<file path="src/rtl/vga_sync_porch_pattern_pkg.sv">
// Shared VGA timing constants, the test-pattern enumeration and the
// colour-bar index helper. Used by the sync generator and this stage.
package vga_pkg;

    // 640x480 @ 60 Hz default timing
    localparam int TOTAL_COLS    = 800;
    localparam int TOTAL_ROWS    = 525;
    localparam int ACTIVE_COLS   = 640;
    localparam int ACTIVE_ROWS   = 480;
    localparam int H_FRONT_PORCH = 16;
    localparam int H_SYNC_WIDTH  = 96;
    localparam int V_FRONT_PORCH = 10;
    localparam int V_SYNC_WIDTH  = 2;
    localparam int VIDEO_WIDTH   = 3;

    localparam int CNT_WIDTH = 10;
    localparam int FC_WIDTH  = 8;

    // Inclusive sync pulse windows, expressed at counter width
    localparam logic [CNT_WIDTH-1:0] H_SYNC_FIRST = CNT_WIDTH'(ACTIVE_COLS + H_FRONT_PORCH);
    localparam logic [CNT_WIDTH-1:0] H_SYNC_LAST  = CNT_WIDTH'(ACTIVE_COLS + H_FRONT_PORCH + H_SYNC_WIDTH - 1);
    localparam logic [CNT_WIDTH-1:0] V_SYNC_FIRST = CNT_WIDTH'(ACTIVE_ROWS + V_FRONT_PORCH);
    localparam logic [CNT_WIDTH-1:0] V_SYNC_LAST  = CNT_WIDTH'(ACTIVE_ROWS + V_FRONT_PORCH + V_SYNC_WIDTH - 1);

    // Last visible column/row, used by the border pattern
    localparam logic [CNT_WIDTH-1:0] COL_LAST = CNT_WIDTH'(ACTIVE_COLS - 1);
    localparam logic [CNT_WIDTH-1:0] ROW_LAST = CNT_WIDTH'(ACTIVE_ROWS - 1);

    localparam int BAR_WIDTH = ACTIVE_COLS / 8;

    typedef enum logic [2:0] {
        PAT_BLACK   = 3'd0,
        PAT_WHITE   = 3'd1,
        PAT_BARS    = 3'd2,
        PAT_CHECKER = 3'd3,
        PAT_BORDER  = 3'd4,
        PAT_SCROLL  = 3'd5,
        PAT_RSVD6   = 3'd6,
        PAT_RSVD7   = 3'd7
    } pattern_e;

    // Bar index 0..7 from a chain of constant compares; columns past the
    // last bar boundary land in bar 7.
    function automatic logic [2:0] bar_index(input logic [CNT_WIDTH-1:0] col);
        logic [2:0] b;
        b = 3'd7;
        for (int i = 7; i >= 1; i--) begin
            if (col < CNT_WIDTH'(i * BAR_WIDTH)) begin
                b = 3'(i - 1);
            end
        end
        return b;
    endfunction

endpackage

</file>
<file path="src/rtl/vga_sync_porch_pattern_if.sv">
// Pixel-stream bundle between the sync generator / sink and the
// porch+pattern stage.
// Flow control: none. The stream advances one pixel per clock with no
// valid/ready pair and no backpressure; every clock carries a pixel.
interface vga_sync_porch_pattern_if;
    import vga_pkg::*;

    logic                   hsync_in;
    logic                   vsync_in;
    logic [CNT_WIDTH-1:0]   col_in;
    logic [CNT_WIDTH-1:0]   row_in;
    logic [2:0]             pattern_sel;

    logic                   hsync_out;
    logic                   vsync_out;
    logic                   de_out;
    logic [VIDEO_WIDTH-1:0] red;
    logic [VIDEO_WIDTH-1:0] grn;
    logic [VIDEO_WIDTH-1:0] blu;
    logic [FC_WIDTH-1:0]    frame_count;

    // Side that feeds counters and consumes video
    modport master (
        output hsync_in, vsync_in, col_in, row_in, pattern_sel,
        input  hsync_out, vsync_out, de_out, red, grn, blu, frame_count
    );

    // The porch/pattern stage itself
    modport slave (
        input  hsync_in, vsync_in, col_in, row_in, pattern_sel,
        output hsync_out, vsync_out, de_out, red, grn, blu, frame_count
    );

endinterface

</file>
<file path="src/rtl/vga_sync_porch_pattern_rgb.sv">
// Combinational test-pattern generator: (col, row, frame_count, pattern)
// to raw RGB. Blanking is applied by the caller.
module vga_pattern_rgb
    import vga_pkg::*;
(
    input  logic [CNT_WIDTH-1:0]   col,
    input  logic [CNT_WIDTH-1:0]   row,
    input  logic [FC_WIDTH-1:0]    frame_count,
    input  pattern_e               pattern,
    output logic [VIDEO_WIDTH-1:0] red,
    output logic [VIDEO_WIDTH-1:0] grn,
    output logic [VIDEO_WIDTH-1:0] blu
);

    logic [CNT_WIDTH-1:0] scroll_col;
    logic [2:0]           bar;
    logic                 white;

    // Select the pixel colour for the active pattern
    always_comb begin
        scroll_col = col + CNT_WIDTH'(frame_count);
        bar        = bar_index(col);
        white      = 1'b0;
        red        = '0;
        grn        = '0;
        blu        = '0;
        case (pattern)
            PAT_WHITE:   white = 1'b1;
            PAT_CHECKER: white = col[5] ^ row[5];
            PAT_BORDER:  white = (col == '0) || (col == COL_LAST) ||
                                 (row == '0) || (row == ROW_LAST);
            PAT_SCROLL:  white = scroll_col[5] ^ row[5];
            PAT_BARS: begin
                red = {VIDEO_WIDTH{bar[2]}};
                grn = {VIDEO_WIDTH{bar[1]}};
                blu = {VIDEO_WIDTH{bar[0]}};
            end
            default:     white = 1'b0;
        endcase
        if (white) begin
            red = '1;
            grn = '1;
            blu = '1;
        end
    end

endmodule

</file>
<file path="src/rtl/vga_sync_porch_pattern.sv">
// Porch/sync/pattern stage: turns the sync generator's active-region flags
// into real active-low syncs and a gated test pattern. Two register stages,
// every output delayed by exactly two clocks from its inputs.
module vga_sync_porch_pattern
    import vga_pkg::*;
(
    input  logic clk,
    input  logic rst_n,
    vga_sync_porch_pattern_if.slave bus
);

    // Stage 1: registered copies of the incoming stream
    logic                   s1_valid;
    logic                   s1_hact;
    logic                   s1_vact;
    logic [CNT_WIDTH-1:0]   s1_col;
    logic [CNT_WIDTH-1:0]   s1_row;
    pattern_e               s1_sel;

    // Frame-level state
    pattern_e               active_pat;
    logic [FC_WIDTH-1:0]    frame_cnt;

    // Stage 2: output registers
    logic                   s2_hsync;
    logic                   s2_vsync;
    logic                   s2_de;
    logic [VIDEO_WIDTH-1:0] s2_red;
    logic [VIDEO_WIDTH-1:0] s2_grn;
    logic [VIDEO_WIDTH-1:0] s2_blu;

    // Decode between the stages
    logic                   frame_start;
    logic                   s1_de;
    logic                   hsync_next;
    logic                   vsync_next;
    pattern_e               pat_next;
    logic [FC_WIDTH-1:0]    fc_next;
    logic [VIDEO_WIDTH-1:0] pat_red;
    logic [VIDEO_WIDTH-1:0] pat_grn;
    logic [VIDEO_WIDTH-1:0] pat_blu;

    // Capture the input stream; s1_valid keeps the reset contents of stage 1
    // from looking like a (0,0) frame start on the first clock after reset.
    always_ff @(posedge clk or negedge rst_n) begin
        if (!rst_n) begin
            s1_valid <= 1'b0;
            s1_hact  <= 1'b0;
            s1_vact  <= 1'b0;
            s1_col   <= '0;
            s1_row   <= '0;
            s1_sel   <= PAT_BLACK;
        end else begin
            s1_valid <= 1'b1;
            s1_hact  <= bus.hsync_in;
            s1_vact  <= bus.vsync_in;
            s1_col   <= bus.col_in;
            s1_row   <= bus.row_in;
            s1_sel   <= pattern_e'(bus.pattern_sel);
        end
    end

    // Frame-start handling and sync decode; the first pixel of a frame
    // already uses the newly selected pattern and the incremented count.
    always_comb begin
        frame_start = s1_valid && (s1_col == '0) && (s1_row == '0);
        pat_next    = active_pat;
        fc_next     = frame_cnt;
        if (frame_start) begin
            pat_next = s1_sel;
            fc_next  = frame_cnt + FC_WIDTH'(1);
        end
        s1_de      = s1_hact & s1_vact;
        hsync_next = !((s1_col >= H_SYNC_FIRST) && (s1_col <= H_SYNC_LAST));
        vsync_next = !((s1_row >= V_SYNC_FIRST) && (s1_row <= V_SYNC_LAST));
    end

    vga_pattern_rgb u_pattern_rgb (
        .col         (s1_col),
        .row         (s1_row),
        .frame_count (fc_next),
        .pattern     (pat_next),
        .red         (pat_red),
        .grn         (pat_grn),
        .blu         (pat_blu)
    );

    // Output registers and frame state; colour is forced to black when blanked
    always_ff @(posedge clk or negedge rst_n) begin
        if (!rst_n) begin
            s2_hsync   <= 1'b1;
            s2_vsync   <= 1'b1;
            s2_de      <= 1'b0;
            s2_red     <= '0;
            s2_grn     <= '0;
            s2_blu     <= '0;
            active_pat <= PAT_BLACK;
            frame_cnt  <= '0;
        end else begin
            s2_hsync   <= hsync_next;
            s2_vsync   <= vsync_next;
            s2_de      <= s1_de;
            s2_red     <= s1_de ? pat_red : '0;
            s2_grn     <= s1_de ? pat_grn : '0;
            s2_blu     <= s1_de ? pat_blu : '0;
            active_pat <= pat_next;
            frame_cnt  <= fc_next;
        end
    end

    assign bus.hsync_out   = s2_hsync;
    assign bus.vsync_out   = s2_vsync;
    assign bus.de_out      = s2_de;
    assign bus.red         = s2_red;
    assign bus.grn         = s2_grn;
    assign bus.blu         = s2_blu;
    assign bus.frame_count = frame_cnt;

endmodule

</file>
<file path="src/flat_wrapper.sv">
// flat-port wrapper written by rule: the top's interface ports become plain ports
module vga_sync_porch_pattern_flat import vga_pkg::*;
  (clk, rst_n, bus_hsync_in, bus_vsync_in, bus_col_in, bus_row_in, bus_pattern_sel, bus_hsync_out, bus_vsync_out, bus_de_out, bus_red, bus_grn, bus_blu, bus_frame_count);
  vga_sync_porch_pattern_if bus_i ();
  input  logic clk;
  input  logic rst_n;
  input wire logic [$bits(bus_i.hsync_in)-1:0] bus_hsync_in;
  input wire logic [$bits(bus_i.vsync_in)-1:0] bus_vsync_in;
  input wire logic [$bits(bus_i.col_in)-1:0] bus_col_in;
  input wire logic [$bits(bus_i.row_in)-1:0] bus_row_in;
  input wire logic [$bits(bus_i.pattern_sel)-1:0] bus_pattern_sel;
  output wire logic [$bits(bus_i.hsync_out)-1:0] bus_hsync_out;
  output wire logic [$bits(bus_i.vsync_out)-1:0] bus_vsync_out;
  output wire logic [$bits(bus_i.de_out)-1:0] bus_de_out;
  output wire logic [$bits(bus_i.red)-1:0] bus_red;
  output wire logic [$bits(bus_i.grn)-1:0] bus_grn;
  output wire logic [$bits(bus_i.blu)-1:0] bus_blu;
  output wire logic [$bits(bus_i.frame_count)-1:0] bus_frame_count;
  assign bus_i.hsync_in = bus_hsync_in;
  assign bus_i.vsync_in = bus_vsync_in;
  assign bus_i.col_in = bus_col_in;
  assign bus_i.row_in = bus_row_in;
  assign bus_i.pattern_sel = bus_pattern_sel;
  assign bus_hsync_out = bus_i.hsync_out;
  assign bus_vsync_out = bus_i.vsync_out;
  assign bus_de_out = bus_i.de_out;
  assign bus_red = bus_i.red;
  assign bus_grn = bus_i.grn;
  assign bus_blu = bus_i.blu;
  assign bus_frame_count = bus_i.frame_count;
  vga_sync_porch_pattern u_core (.clk(clk), .rst_n(rst_n), .bus(bus_i));
endmodule
</file>
<file path="config.mk">
export PLATFORM = ihp-sg13g2
export DESIGN_NAME = vga_sync_porch_pattern_flat
export DESIGN_NICKNAME = d
export VERILOG_FILES = /design/src/rtl/vga_sync_porch_pattern_pkg.sv /design/src/rtl/vga_sync_porch_pattern_if.sv /design/src/rtl/vga_sync_porch_pattern_rgb.sv /design/src/rtl/vga_sync_porch_pattern.sv /design/src/flat_wrapper.sv
export SDC_FILE = /design/constraint.sdc
export NUM_CORES = 1
export LEC_CHECK = 0
export BUFFER_PORTS_ARGS = -buffer_cell sg13g2_buf_2
export CAP_MARGIN = 10
export CORE_ASPECT_RATIO = 0.75
export CORE_MARGIN = 22
export CORE_UTILIZATION = 30
export DETAILED_ROUTE_END_ITERATION = 12
export GPL_ROUTABILITY_DRIVEN = 0
export PLACE_DENSITY = 0.54
export SLEW_MARGIN = 20
export SYNTH_ARGS = -nofsm -noshare
export SYNTH_HDL_FRONTEND = slang
export SYNTH_SLANG_ARGS = --single-unit
</file>
<file path="constraint.sdc">
create_clock -name clk -period 3.24 [get_ports clk]
set_clock_uncertainty 0.2 [all_clocks]
set_input_delay 0.162 -clock clk [delete_from_list [all_inputs] [get_ports clk]]
set_output_delay 0.162 -clock clk [all_outputs]
set_load 0.005 [all_outputs]
</file>
Word level (Yosys, flattened, before mapping). Index checks and enable logic that the tools add are counted.

Register bits: 49. Input port bits: 27. Word-level logic and storage cells: 67.

$add $sub $neg: 2. Order comparisons: 11. Equal/unequal tests: 7. Muxes and demuxes: 19. Bitwise logic cells: 3. Reductions and logical operators: 11.

Operators with widths (count): $mux 3 (16); $lt 10x9->1 const B (3); $logic_not 10->1 (2); $lt 10x8->1 const B (2); $eq 10x10->1 const B (1); $eq 10x9->1 const B (1); $ge 10x10->1 const B (1); $ge 10x9->1 const B (1); $le 10x10->1 const B (1); $le 10x9->1 const B (1); $lt 10x10->1 const B (1); $lt 10x7->1 const B (1); $add 8x1->8 const B (1); $mux 8 (1); $add 6x6->6 (1); $eq 3x2->1 const B (2); $eq 3x3->1 const B (2); $logic_and 1x1->1 (4); $pmux 1 s4 (1); $eq 3x1->1 const B (1); $logic_or 1x1->1 (3); $logic_not 1->1 (2); $xor 1x1->1 (2); $and 1x1->1 (1); $mux 1 (1).

Longest topological paths before layout.
Word-level depth: 11. Mapped depth: 10. Mapped depth without buffers: 9.

By module. A second synthesis with hierarchy kept.

Cells, all modules: 176. Area, all modules: 3788.3 sq um.

By module, submodules not included: vga_sync_porch_pattern (times used 1, cells an instance 101, area each 2993.8 sq um, sequential area each 2400.5 sq um); vga_pattern_rgb (times used 1, cells an instance 75, area each 794.6 sq um, sequential area each 0.0 sq um).

Least setup slack after synthesis. No wires, ideal clock.

Path type: flip-flop to flip-flop. Start: reg u_core.s1_col[5]. End: reg u_core.s2_blu[1] (netlist: u_core.bus.blu[1]). Arrival time: 1.304 ns. Data required time: 2.911 ns. Path slack: 1.607 ns. Stages on the path, launching flop included: 10. Path buffers: 1. Cell sequence: dfrbpq_1 buf_8 nor4_2 nand4_1 nor2_2 mux2_1 nand3b_1 nor3_1 o21ai_1 o21ai_1.

Elaborated cells on any way between the ends: 35. Classes of those cells: add/sub: 1; order compare: 7; eq/ne: 6; mux: 13; bitwise: 2; reduce/logical: 6.

RTL lines: from (decl) (RTL line vga_sync_porch_pattern.sv:16) `logic [CNT_WIDTH-1:0] s1_col;`; from (signal assigned) (RTL line vga_sync_porch_pattern.sv:57) `s1_col <= bus.col_in;`; $logic_not 10->1 (*) (RTL line vga_sync_porch_pattern.sv:66) `frame_start = s1_valid && (s1_col == '0) && (s1_row == '0);`; $logic_and 1x1->1 (*) (2 in series) (RTL line vga_sync_porch_pattern.sv:66); $mux 3 (*) (RTL line vga_sync_porch_pattern.sv:69) `if (frame_start) begin`; via u_core.pat_next[0] (RTL line vga_sync_porch_pattern.sv:37) `pattern_e pat_next;`; $eq 3x3->1 (tied with other cells) (RTL line vga_sync_porch_pattern_rgb.sv:27) `case (pattern)`; $pmux 1 s4 / $mux 3 (equally long branches) (RTL line vga_sync_porch_pattern_rgb.sv:27); $mux 3 (*) (RTL line vga_sync_porch_pattern_rgb.sv:40) `if (white) begin`; $mux 3 (*) (RTL line vga_sync_porch_pattern.sv:105) `s2_blu <= s1_de ? pat_blu : '0;`; to (signal assigned) (RTL line vga_sync_porch_pattern.sv:105); to (decl) (RTL line vga_sync_porch_pattern.sv:30) `logic [VIDEO_WIDTH-1:0] s2_blu;`.

Mark *: on every way through the listed nets, which the timed path passes. The rest lies on a longest branch.

Worst setup path after layout. Ends and elaborated chain as after synthesis.

==> impl_metrics.ini <==
[logic_synthesis]
yosys.area_share.simple_pct = 17.54
seq_area_frac_synth_pct = 62.66
synth-compound-area-share_pct = 6.530
synth_xor_area_share_pct = 6.044
synthFlopType = dfrbpq_1
synthMuxAreaShare_pct = 1.673
syn_area_um2 = 3362
syn_nets = 191
ys_seq_elements = 43
syn_avg_cell_area_um2 = 20.50
yosysWarningCount = 1
synth_comb_area_leader = simple AND/OR/NAND/NOR gates
synth_cells = 164
netlist-cell-type-count = 31

[placement]
hpwl_um = 4700
post-place-ws_ns = 1.406
portBuffers = 46

[sta]
fmaxAchievable_mhz = 543.4
tightest_slew_ns = 0.2354
finalHoldViolCount = 0
setup_violations = 0
maxSlewViolCount = 0
setup_tns_ns = 0
setup_ws_ns = 1.400
fin_crit_sh_pct = 56.80
drv_fanout = 0
rsz0062_at_grt = false
slew_headroom_pct = 90.61
finalCriticalPeriod_ns = 1.840

[run]
cap_violations = 0

[global_routing]
first_global_vias = 1547
grt_pass1_wl_um = 9655
grt_use_total_pct = 3.931
antenna_found_initial = 0
grt_max_degree = 9
gr-total-overflow = 0

[setup_path]
start_kind = register
end_kind = register
cp.required_ns = 3.15
cpLargestDelayFamily = simple AND/OR/NAND/NOR gates
arrival_ns = 1.75
crit_slowest_cell = dfrbpq_1
critPathMaxStageDelay_ns = 0.26
crit_buf_inv = 0
crit_path_cell_trace = nor4_2, nand4_1, nor2_2, mux2_1, nand3b_1, nor3_1, o21ai_1, o21ai_1
timing.critical_path.mode_cell = o21ai_1
crit_type = register to register
cp_max_fo = 8

[floorplan]
initial_core_util_pct = 30.40
core-area_um2 = 11060
die_x_um = 166.2
tap_cells = 0
rows = 24
die_y_um = 135.7
die_area_um2 = 22560
ioPinCount = 47

[finish]
drive_gt1_share_pct = 25.91
areaGrowthSynthToFinish_pct = 28.12
n_antenna_cell = 0
num-nets-final = 271

[drt]
wirelength_metal2_um = 2756
vias_per_cell = 5.490
vias = 1356
drt-total-wl_um = 5954
dr.pass1.iters = 4
top_layer_used = Metal4
drc = 0
ant_nets = 0
drtIter0Drc = 63
routed-wl-metal4_um = 37
metal3_length_um = 3159
avgRoutedWirePerCell_um = 24.11

[power_and_ir_drop]
leakagePower_nw = 444.7
seqPwrFrac_pct = 72.5
power_density_nw_per_um2 = 234.3
clockPowerShare_pct = 22.4
vdd_ir_drop_max_mv = 2.012
intPower_w = 0.0008613
pwr-share-comb_pct = 5.2
swShare_pct = 14.63
p_sw_w = 0.0001477

[clocking]
clockBufferDepth = 2
cts_tree = done
cts-resized-gates = 0
cts_made_buffers = 9
clock_latency_ns = 0.23
htreeDepth = 3
clkTransAtPathRegs_ns = 0.05
cts_sinks = 43
clockRootBuffer = buf_4

[worst_hold_path]
hold_path_class = register to register

[status]
outcome = finished clean
[cells in the mapped netlist, types with 2 or more instances]
library cell  count  area, um2
a21oi_1           7      63.50
a221oi_1          3      43.55
and2_1            4      36.29
buf_1             7      50.80
buf_8             2      47.17
dfrbpq_1         43       2107
inv_1            15      81.65
mux2_1            2      36.29
nand2_1           7      50.80
nand2b_1          2      18.14
nand3_1           6      54.43
nand3b_1          2      25.40
nand4_1           8      87.09
nor2_1            9      65.32
nor2_2            2      21.77
nor2b_1           2      18.14
nor3_1            3      27.22
nor4_1            2      21.77
nor4_2            4      87.09
o21ai_1          11      99.79
xnor2_1          11      159.7
xor2_1            3      43.55
[registers in the layout, summed over array words and instances, names as in the netlist]
signal                  count
u_core.bus.blu              1
u_core.s1_hact              1
u_core.bus.vsync_out        1
u_core.s1_sel               3
u_core.bus.de_out           1
u_core.s1_col              10
u_core.s1_valid             1
u_core.bus.grn              1
u_core.s1_vact              1
u_core.bus.hsync_out        1
u_core.s1_row              10
u_core.active_pat           3
u_core.bus.frame_count      8
u_core.bus.red              1
[stage by stage]
| step | instances | total power [W] | hold slack, ns | instance area (um2) | util, % |
|---|---|---|---|---|---|
| global placement | 207 | 0.0007736 | 0.05310 | 3725 | 33.68 |
| CTS | 247 | 0.001020 | 0.08357 | 4307 | 38.94 |
| finish | 247 | 0.001009 | 0.07975 | 4307 | 38.94 |
| global route | 247 | 0.001044 | 0.09481 | 4307 | 38.94 |
| floorplan | 164 | 0.0007535 | -0.005770 | 3362 | - |
| detailed placement | 207 | 0.0007736 | 0.05320 | 3725 | 33.68 |
[power groups by stage]
stage               Clock, W  Combinational (W)  Sequential [W]
floorplan                  0          0.0000168        0.000737
CTS                 0.000235          0.0000532        0.000731
finish              0.000226          0.0000521        0.000732
global placement           0          0.0000337        0.000740
global route        0.000254          0.0000579        0.000732
detailed placement         0          0.0000336        0.000740
[per-layer routing]
metal   global-route usage [%]  vias to the layer above
Metal5                       0                        -
Metal4                       0                        0
Metal3                   7.495                        6
Metal2                   8.291                      600
Metal1                       -                      750
[cells by family after synthesis]
kind of cell	after synthesis
buffers and inverters	24
AND/OR/NAND/NOR	57
XOR/XNOR	14
AO/OA/AOI/OAI	22
other	1
multiplexers	3
flip-flops	43
[final cells by class]
type | instances | area (um2)
Clock buffer | 9 | 130.6
Clock inverter | 5 | 27.22
Fill cell | 699 | 6753
Sequential cell | 43 | 2107
Multi-Input combinational cell | 96 | 1069
Timing Repair Buffer | 78 | 885.4
Tie cell | 1 | 7.258
Inverter | 15 | 81.65
[timing repair]
action / 4_1_cts / 5_1_grt
setup buffers: 0 / 0
endpoints found under the setup margin: 0 / 0
hold endpoints to repair: 28 / 0
hold buffers: 26 / 0
[layout by cell type, fill, tap and decap left out]
master / synthesis / routed
nor3_1: 3 / 3
tiehi: 1 / 1
nor4_2: 4 / 4
nor2_2: 2 / 2
nand2_2: 1 / 1
nor3_2: 1 / 1
or2_1: 1 / 1
buf_1: 7 / 6
nor2b_1: 2 / 2
and2_1: 4 / 4
buf_4: 0 / 9
a21o_1: 1 / 1
a21oi_1: 7 / 7
o21ai_1: 11 / 11
xor2_1: 3 / 3
xnor2_1: 11 / 11
and4_1: 1 / 1
dlygate4sd3_1: 0 / 26
nand2b_1: 2 / 2
and3_1: 1 / 1
buf_2: 0 / 46
nor4_1: 2 / 2
nand3b_1: 2 / 2
nand3_1: 6 / 6
nand4_1: 8 / 8
nor2_1: 9 / 9
inv_1: 15 / 20
a221oi_1: 3 / 3
nand2_1: 7 / 7
mux2_1: 2 / 2
mux2_2: 1 / 1
or3_1: 1 / 1
dfrbpq_1: 43 / 43
[worst register-to-register path, stage delays in order (launching register included)]
cell and delay [ns]:
dfrbpq_1 0.26, nor4_2 0.20, nand4_1 0.20, nor2_2 0.18
mux2_1 0.24, nand3b_1 0.17, nor3_1 0.15, o21ai_1 0.08
o21ai_1 0.04
[path summary, 6_finish.rpt]
| kind | startpoint | to | slack (ns) | cells after the start |
|---|---|---|---|---|
| setup / recovery | u_core.s1_col[5]$_DFF_PN0_ | u_core.bus.blu[1]$_DFF_PN0_ | 1.40 | 8 |
| max in group asynchronous | rst_n | u_core.s1_col[5]$_DFF_PN0_ | 2.02 | 4 |
| hold / removal | u_core.bus.frame_count[7]$_DFFE_PN0P_ | u_core.bus.frame_count[7]$_DFFE_PN0P_ | 0.08 | 1 |
| min in group asynchronous | rst_n | u_core.s1_row[1]$_DFF_PN0_ | 0.31 | 2 |
| hold reg to reg | u_core.bus.frame_count[7]$_DFFE_PN0P_ | u_core.bus.frame_count[7]$_DFFE_PN0P_ | 0.08 | 1 |
| setup reg to reg | u_core.s1_col[5]$_DFF_PN0_ | u_core.bus.blu[1]$_DFF_PN0_ | 1.40 | 8 |
No activity file was read; power rests on OpenSTA's default activity.
